===== config.mk =====
export PLATFORM = asap7
export DESIGN_NAME = mcu_div_seq
export DESIGN_NICKNAME = d
export VERILOG_FILES = /design/src/rtl/mcu_div_pkg.sv /design/src/rtl/mcu_div_step.sv /design/src/rtl/mcu_div_seq.sv
export SDC_FILE = /design/constraint.sdc
export NUM_CORES = 1
export LEC_CHECK = 0
export BUFFER_PORTS_ARGS = -buffer_cell BUFx2_ASAP7_75t_R
export CAP_MARGIN = 10
export CORE_MARGIN = 2.5
export CORE_UTILIZATION = 26
export CORNER = WC
export CTS_CLUSTER_SIZE = 12
export DETAILED_ROUTE_END_ITERATION = 16
export SLEW_MARGIN = 20
export SYNTH_ARGS = -nofsm -noshare
export SYNTH_HDL_FRONTEND = slang
export SYNTH_SLANG_ARGS = --single-unit
export TNS_END_PERCENT = 100

===== constraint.sdc =====
# times in ps, capacitances in fF
create_clock -name clk -period 1320 [get_ports clk]
set_clock_uncertainty 10 [all_clocks]
set_input_delay 0 -clock clk [delete_from_list [all_inputs] [get_ports clk]]
set_output_delay 0 -clock clk [all_outputs]
set_load 2 [all_outputs]

===== src/rtl/mcu_div_pkg.sv =====
// Shared types and constants for the iterative restoring divider.
// Width-dependent patterns are built at MAX_XLEN and sliced by the user.
package mcu_div_pkg;

    typedef enum logic [1:0] {
        IDLE = 2'd0,
        CALC = 2'd1,
        FIX  = 2'd2,
        DONE = 2'd3
    } div_state_e;

    localparam int MAX_XLEN = 64;

    // Values for the default configuration (XLEN=32, one bit per cycle)
    localparam int XLEN_DEF = 32;
    localparam int BPC_DEF  = 1;
    localparam int ITER     = XLEN_DEF / BPC_DEF;
    localparam int CNT_W    = $clog2(ITER + 1);

    function automatic int iterCount(input int xlen, input int bpc);
        return xlen / bpc;
    endfunction

    function automatic int cntWidth(input int xlen, input int bpc);
        return $clog2((xlen / bpc) + 1);
    endfunction

    function automatic logic [MAX_XLEN-1:0] intMinPat(input int xlen);
        return {{(MAX_XLEN-1){1'b0}}, 1'b1} << (xlen - 1);
    endfunction

    function automatic logic [MAX_XLEN-1:0] onesPat(input int xlen);
        return {MAX_XLEN{1'b1}} >> (MAX_XLEN - xlen);
    endfunction

endpackage


===== src/rtl/mcu_div_step.sv =====
// One combinational restoring-division step: shift in a dividend bit,
// subtract the divisor magnitude when it fits, and report the quotient bit.
module mcu_div_step
    import mcu_div_pkg::*;
#(
    parameter int XLEN = 32
) (
    input  logic [XLEN:0] rem_i,
    input  logic [XLEN:0] div_i,
    input  logic          bit_i,
    output logic [XLEN:0] rem_o,
    output logic          qbit_o
);

    logic [XLEN:0] shifted;
    logic          unusedMsb;

    // The incoming partial remainder is always below the divisor, so its top bit is zero
    assign unusedMsb = rem_i[XLEN];
    assign shifted   = {rem_i[XLEN-1:0], bit_i};
    assign qbit_o    = (shifted >= div_i);
    assign rem_o     = qbit_o ? (shifted - div_i) : shifted;

endmodule


===== src/rtl/mcu_div_seq.sv =====
// Iterative restoring divider with RISC-V DIV/DIVU/REM/REMU semantics,
// valid/ready request and response handshakes and a pipeline flush.
module mcu_div_seq
    import mcu_div_pkg::*;
#(
    parameter int XLEN         = 32,
    parameter int BITS_PER_CYC = 1
) (
    input  logic            clk,
    input  logic            rst_n,
    input  logic            req_valid,
    output logic            req_ready,
    input  logic [XLEN-1:0] req_op1,
    input  logic [XLEN-1:0] req_op2,
    input  logic            req_signed,
    input  logic            req_rem,
    input  logic            flush,
    output logic            resp_valid,
    input  logic            resp_ready,
    output logic [XLEN-1:0] resp_data,
    output logic            resp_dbz
);

    localparam int ITERS = iterCount(XLEN, BITS_PER_CYC);
    localparam int CW    = cntWidth(XLEN, BITS_PER_CYC);

    localparam logic [MAX_XLEN-1:0] INT_MIN_W = intMinPat(XLEN);
    localparam logic [MAX_XLEN-1:0] ONES_W    = onesPat(XLEN);
    localparam logic [XLEN-1:0]     INT_MIN   = INT_MIN_W[XLEN-1:0];
    localparam logic [XLEN-1:0]     ALL_ONES  = ONES_W[XLEN-1:0];
    localparam logic [XLEN-1:0]     ONE       = XLEN'(1);

    div_state_e      state_q,  state_d;
    logic [XLEN:0]   rem_q,    rem_d;
    logic [XLEN-1:0] quo_q,    quo_d;
    logic [XLEN:0]   div_q,    div_d;
    logic [CW-1:0]   cnt_q,    cnt_d;
    logic            remSel_q, remSel_d;
    logic            negQ_q,   negQ_d;
    logic            negR_q,   negR_d;
    logic [XLEN-1:0] data_q,   data_d;
    logic            dbz_q,    dbz_d;

    logic [XLEN-1:0] mag1;
    logic [XLEN-1:0] mag2;
    logic            isZero;
    logic            isOvf;
    logic [XLEN:0]   stepRem;
    logic [XLEN-1:0] stepQuo;
    logic [XLEN-1:0] quoOut;
    logic [XLEN-1:0] remOut;

    logic [XLEN:0]         chainRem [BITS_PER_CYC+1];
    logic [BITS_PER_CYC-1:0] qBits;

    // quo_q doubles as the dividend shifter: dividend bits leave at the top
    // while quotient bits enter at the bottom.
    assign chainRem[0] = rem_q;

    for (genvar j = 0; j < BITS_PER_CYC; j++) begin : g_step
        mcu_div_step #(
            .XLEN (XLEN)
        ) u_step (
            .rem_i  (chainRem[j]),
            .div_i  (div_q),
            .bit_i  (quo_q[XLEN-1-j]),
            .rem_o  (chainRem[j+1]),
            .qbit_o (qBits[BITS_PER_CYC-1-j])
        );
    end

    assign stepRem = chainRem[BITS_PER_CYC];
    assign stepQuo = {quo_q[XLEN-1-BITS_PER_CYC:0], qBits};

    assign mag1   = (req_signed && req_op1[XLEN-1]) ? (~req_op1 + ONE) : req_op1;
    assign mag2   = (req_signed && req_op2[XLEN-1]) ? (~req_op2 + ONE) : req_op2;
    assign isZero = (req_op2 == '0);
    assign isOvf  = req_signed && (req_op1 == INT_MIN) && (req_op2 == ALL_ONES);

    assign quoOut = negQ_q ? (~quo_q + ONE) : quo_q;
    assign remOut = negR_q ? (~rem_q[XLEN-1:0] + ONE) : rem_q[XLEN-1:0];

    // Corner cases preload the final answer and pass through FIX, so every
    // response leaves one edge after its result register settles.
    always_comb begin
        state_d  = state_q;
        rem_d    = rem_q;
        quo_d    = quo_q;
        div_d    = div_q;
        cnt_d    = cnt_q;
        remSel_d = remSel_q;
        negQ_d   = negQ_q;
        negR_d   = negR_q;
        data_d   = data_q;
        dbz_d    = dbz_q;

        case (state_q)
            IDLE: begin
                if (req_valid && !flush) begin
                    remSel_d = req_rem;
                    dbz_d    = isZero;
                    cnt_d    = CW'(ITERS);
                    if (isZero) begin
                        quo_d   = ALL_ONES;
                        rem_d   = {1'b0, req_op1};
                        div_d   = '0;
                        negQ_d  = 1'b0;
                        negR_d  = 1'b0;
                        state_d = FIX;
                    end else if (isOvf) begin
                        quo_d   = INT_MIN;
                        rem_d   = '0;
                        div_d   = '0;
                        negQ_d  = 1'b0;
                        negR_d  = 1'b0;
                        state_d = FIX;
                    end else begin
                        quo_d   = mag1;
                        rem_d   = '0;
                        div_d   = {1'b0, mag2};
                        negQ_d  = req_signed && (req_op1[XLEN-1] ^ req_op2[XLEN-1]);
                        negR_d  = req_signed && req_op1[XLEN-1];
                        state_d = CALC;
                    end
                end
            end
            CALC: begin
                if (flush) begin
                    state_d = IDLE;
                end else begin
                    rem_d = stepRem;
                    quo_d = stepQuo;
                    cnt_d = cnt_q - CW'(1);
                    if (cnt_q == CW'(1)) begin
                        state_d = FIX;
                    end
                end
            end
            FIX: begin
                if (flush) begin
                    state_d = IDLE;
                end else begin
                    data_d  = remSel_q ? remOut : quoOut;
                    state_d = DONE;
                end
            end
            DONE: begin
                if (flush || resp_ready) begin
                    state_d = IDLE;
                end
            end
            default: begin
                state_d = IDLE;
            end
        endcase
    end

    always_ff @(posedge clk or negedge rst_n) begin
        if (!rst_n) begin
            state_q  <= IDLE;
            rem_q    <= '0;
            quo_q    <= '0;
            div_q    <= '0;
            cnt_q    <= '0;
            remSel_q <= 1'b0;
            negQ_q   <= 1'b0;
            negR_q   <= 1'b0;
            data_q   <= '0;
            dbz_q    <= 1'b0;
        end else begin
            state_q  <= state_d;
            rem_q    <= rem_d;
            quo_q    <= quo_d;
            div_q    <= div_d;
            cnt_q    <= cnt_d;
            remSel_q <= remSel_d;
            negQ_q   <= negQ_d;
            negR_q   <= negR_d;
            data_q   <= data_d;
            dbz_q    <= dbz_d;
        end
    end

    assign req_ready  = (state_q == IDLE);
    assign resp_valid = (state_q == DONE);
    assign resp_data  = data_q;
    assign resp_dbz   = dbz_q;

endmodule


# Word level (Yosys, flattened, before mapping)
# Cells that the tools add are included.
# totals
latch_bits	0
in_bits	71
reg_bits	140
mem_count	0
mem_bits_rw	0
rom_bits	0
output_inout_bits	35
word_cells	80
# classes
bitwise	6
mul	0
add_sub_neg	6
order_cmp	1
n_eq_ne	10
reduce_logical	15
n_mux	32
shifts	0
n_div	0
# ops
cell	n
$mux W32	15
$add A32 B1 Y32 const B	4
$not A32 Y32	4
$pmux W32 S2	2
$eq A32 B32 Y1 const B	2
$ge A33 B32 Y1	1
$logic_not A32 Y1	1
$sub A32 B32 Y32	1
$mux W2	7
$mux W6	2
$pmux W6 S2	1
$pmux W2 S4	1
$eq A6 B1 Y1 const B	1
$logic_and A1 B1 Y1	6
$reduce_and A3 Y1	2
$sub A6 B1 Y6 const B	1
$eq A2 B2 Y1 const B	2
$mux W1	4
$ne A2 B1 Y1 const B	2
$reduce_and A2 Y1	2
$ne A3 B3 Y1 const B	1
$eq A2 B1 Y1 const B	1
$logic_not A2 Y1	1
$ne A2 B2 Y1 const B	1
other kinds (5)	5

# Logic depth before layout (Yosys ltp)
# depth
ltp_word	7
mapped_depth	13
mapped_depth_nobuf	12

# Cells and area by module
# From an unflattened synthesis, not the netlist that was laid out.
# hier_totals
hier_cells	1553
hier_area_um2	204.878
# by_module_without_submodules
module	cells_each	n_inst	seq_area_each_um2	area_each_um2
mcu_div_seq	1083	1	53.450	150.291
mcu_div_step	470	1	0.000	54.588

# Worst setup path after synthesis
# No wires, ideal clock.
# synth_timing
kind	reg-to-reg
start	register rem_q[11]
end	register rem_q[2]
synth_period_minus_slack_ps	675.0
required_ps	1275.7
setup_ps	34.3
slack_ps	645.0
stages_incl_launch_ff	13
n_path_buf	2
arrival_ps	630.7
path_cell_list	DFFASRHQNx1 -> BUFx2 -> XNOR2x2 -> AND2x2 -> AO32x1 -> AO221x1 -> AO221x1 -> AO221x1 -> BUFx2 -> AND2x2 -> XNOR2x2 -> AO221x1 -> OA21x2
# synth_between
elab_chain_len	4
# synth_lines
item	line	rtl
start: declaration	mcu_div_seq.sv:34	logic [XLEN:0] rem_q, rem_d;
start signal: assignment	mcu_div_seq.sv:172	rem_q <= rem_d;
$ge A33 B32 Y1	mcu_div_step.sv:21	assign qbit_o = (shifted >= div_i);
$mux W32	mcu_div_step.sv:22	assign rem_o = qbit_o ? (shifted - div_i) : shifted;
$mux W32	mcu_div_seq.sv:128	if (flush) begin
$pmux W32 S2	mcu_div_seq.sv:97	case (state_q)
# No other way between the ends. The select of a mux whose other input is x is not followed.
# A chain may end at the register's enable or synchronous reset.

# Worst setup path after layout
# Same ends and word-level chain as after synthesis.

==> flow_summary.ini <==
[synthesis]
ys.flop_type = DFFASRHQNx1
seq_area_frac_synth = 0.2893
async_reset_ff_frac = 1.000
netlist.area_leader.share = 0.2893
synth_cells = 1393
yosysWarnings = 1
ys_types = 38
syn_area_um2 = 183.4
yosys_register_bits = 140
synth_top_area_cell = DFFASRHQNx1
synth_area_per_cell_um2 = 0.1317
synthTopCellsByArea = DFFASRHQNx1 (29%), XNOR2x2 (12%), AO21x1 (6.8%)

[timing]
slew_headroom = 0.2604
hold_violations = 0
timing.final.ws_setup_ps = 456.5
max_freq_ghz = 1.158
period_share = 0.6542
finalSetupViolations = 0
worst_pin_slew_ps = 236.7
fin_crit_ps = 863.5
drv_slew = 0
rsz0062_at_grt = no
tns_ps = 0

[floorplan]
num_io_pins = 106
start_util = 0.2641
fp.dieW_um = 31.56
fp.dieArea_um2 = 996.0
die_h_um = 31.56
core_area_um2 = 694.4
rows = 97

[setup_path]
cpMostUsedCell = AO221x1
r2r-end = rem_q[2]
cp_max_fo = 27
required_ps = 1391
critPathArrivalTime_ps = 934
crit_slowest_cell = DFFASRHQNx1
reg2reg_slack_ps = 457
max_stage_delay_ps = 130
path_cells = XNOR2x2, AND2x2, AO32x1, AO221x1, AO221x1, AO221x2, BUFx2, AND2x2, XNOR2x2, AO221x1, BUFx2, OA21x2
crit_path_start_kind = flop
r2r-start = rem_q[11]
end_kind = flop
critical_path_class = reg2reg
worst-r2r-cell-count = 12

[grt]
grt_usage = 0.06041
grt_pass1_wl_um = 7721
grt_pass1_vias = 13190
grt_max_degree = 72
grt_overflow = 0

[pwr]
p_leak_nw = 2231
p_per_area_nw_per_um2 = 4937
ir_worst_vdd_mv = 1.747

[clock_tree]
clk_pin_slew_worst_paths_ps = 18
cts_setup_buffers = 0
numCtsBuffers = 17
insertion_delay_ps = 118
clockRootBuffer = BUFx8
cts_tree = done
cts_max_path_buffers = 2
h-tree-depth = 4
clock_sinks = 140
hold_buffers = 200

[run_status]
status = complete, no violations

[min_path]
min_path_type = in2async

[place]
io_buffers = 105
post-place-ws_ps = 481.4
hpwl_um = 3957
dp.cells = 1817
place_congestion = 0.6266

[detailed_routing]
viasPerCell = 7.450
num_vias = 15266
drtIter0Drc = 348
drc = 0
finalWirelength_um = 5168
wl_per_cell_um = 2.522
first_pass_iters = 4
drtAntennaViolNets = 0

[job]
maxCapViolations = 0

[cells_and_area]
final_cell_mix = BUFx2 (313), AO21x1 (143), DFFASRHQNx1 (140), TIEHIx1 (140), XNOR2x2 (133)
finalNonFillerCells = 2049
drive_gt1_frac = 0.4745
final_nets = 1865
diodes = 0
layout_commonest_cell = BUFx2
areaGrowthSynthToFinish_pct = 20.90
through the flow:
stage | area, um^2 | util | hold WS, ps | power, mW
after floorplan | 189.5 | - | -38.25 | 0.8484
after global placement | 199.8 | 0.2878 | 22.51 | 0.9417
after detailed placement | 199.8 | 0.2878 | 21.70 | 0.9464
after CTS | 221.7 | 0.3193 | 0.3332 | 1.091
after global routing | 221.7 | 0.3193 | 5.517 | 1.136
final | 221.7 | 0.3193 | 3.699 | 1.095
final cells by class:
class	count	area [um^2]
Tap cell	243	7.086
Inverter	97	4.243
Fill cell	3336	472.7
Clock buffer	21	6.036
Multi-Input combinational cell	1078	120.5
Clock inverter	11	1.210
Tie cell	140	6.124
Timing Repair Buffer	319	23.52
Sequential cell	140	53.07
synthesized netlist by cell type (11+ instances only):
library cell,number
INVx1,97
AND4x1,33
NAND2x1,89
OR2x2,30
MAJx2,12
AND3x1,64
AO221x1,50
OA211x2,46
XOR2x2,43
DFFASRHQNx1,140
XNOR2x2,133
BUFx2,77
OA21x2,122
OAI21x1,40
OR3x1,42
NOR2x1,20
AO21x1,143
AOI21x1,28
AND2x2,102
OR4x1,11
report_power, final:
group | switching (mW) | leakage [nW] | internal [mW] | total, mW
clock | 0.0474 | 147 | 0.0797 | 0.127
sequential | 0.0753 | 348 | 0.174 | 0.250
combinational | 0.323 | 1740 | 0.392 | 0.717
total | 0.446 | 2230 | 0.646 | 1.09
critical path: cells and delay by family (launching register included):
kind / cells / cell delay [ps]
DFF: 1 / 130
and+or+nand+nor: 2 / 107
xor gates and xnor gates: 2 / 123
AOI/OAI and AO/OA: 6 / 320
buffers and inverters: 2 / 125
flip-flops by register name (all words and copies together) (netlist names):
signal     cells
resp_dbz       1
resp_data     32
remSel_q       1
div_q         32
rem_q         32
negR_q         1
cnt_q          6
quo_q         32
state_q        2
negQ_q         1
worst max-delay path by stage:
stage / from / to / slack (ps) / cells after the start
final: rem_q[11] / rem_q[2] / 457 / 12
after global routing: rem_q[11] / rem_q[2] / 444 / 12
after floorplan: rem_q[11] / rem_q[2] / 645 / 12
after global placement: req_op2[3] / rem_q[29] / 494 / 11
after CTS: rem_q[11] / rem_q[2] / 468 / 12
after detailed placement: req_op2[3] / rem_q[29] / 481 / 11
kinds of logic (layout without fill, tap and decap cells):
| family | count (synthesis) | count (layout) | synth area share |
|---|---|---|---|
| AO/OA/AOI/OAI | 479 | 479 | 0.2901 |
| XOR/XNOR | 176 | 176 | 0.1539 |
| adder cells (fa/ha/maj) | 13 | 13 | 0.009698 |
| buffers and inverters | 174 | 448 | 0.05374 |
| flip-flops | 140 | 140 | 0.2893 |
| other | 1 | 140 | 0.0002385 |
| AND/OR/NAND/NOR | 410 | 410 | 0.2029 |
layer usage:
layer	vias up	routed length, um	global-route usage
M7	-	0	0
M6	0	0	0
M5	0	172	0.01629
M4	89	524	0.01635
M3	1002	2198	0.1038
M2	8550	2273	0.1600
M1	5625	-	-
(Power assumes the default switching activity.)
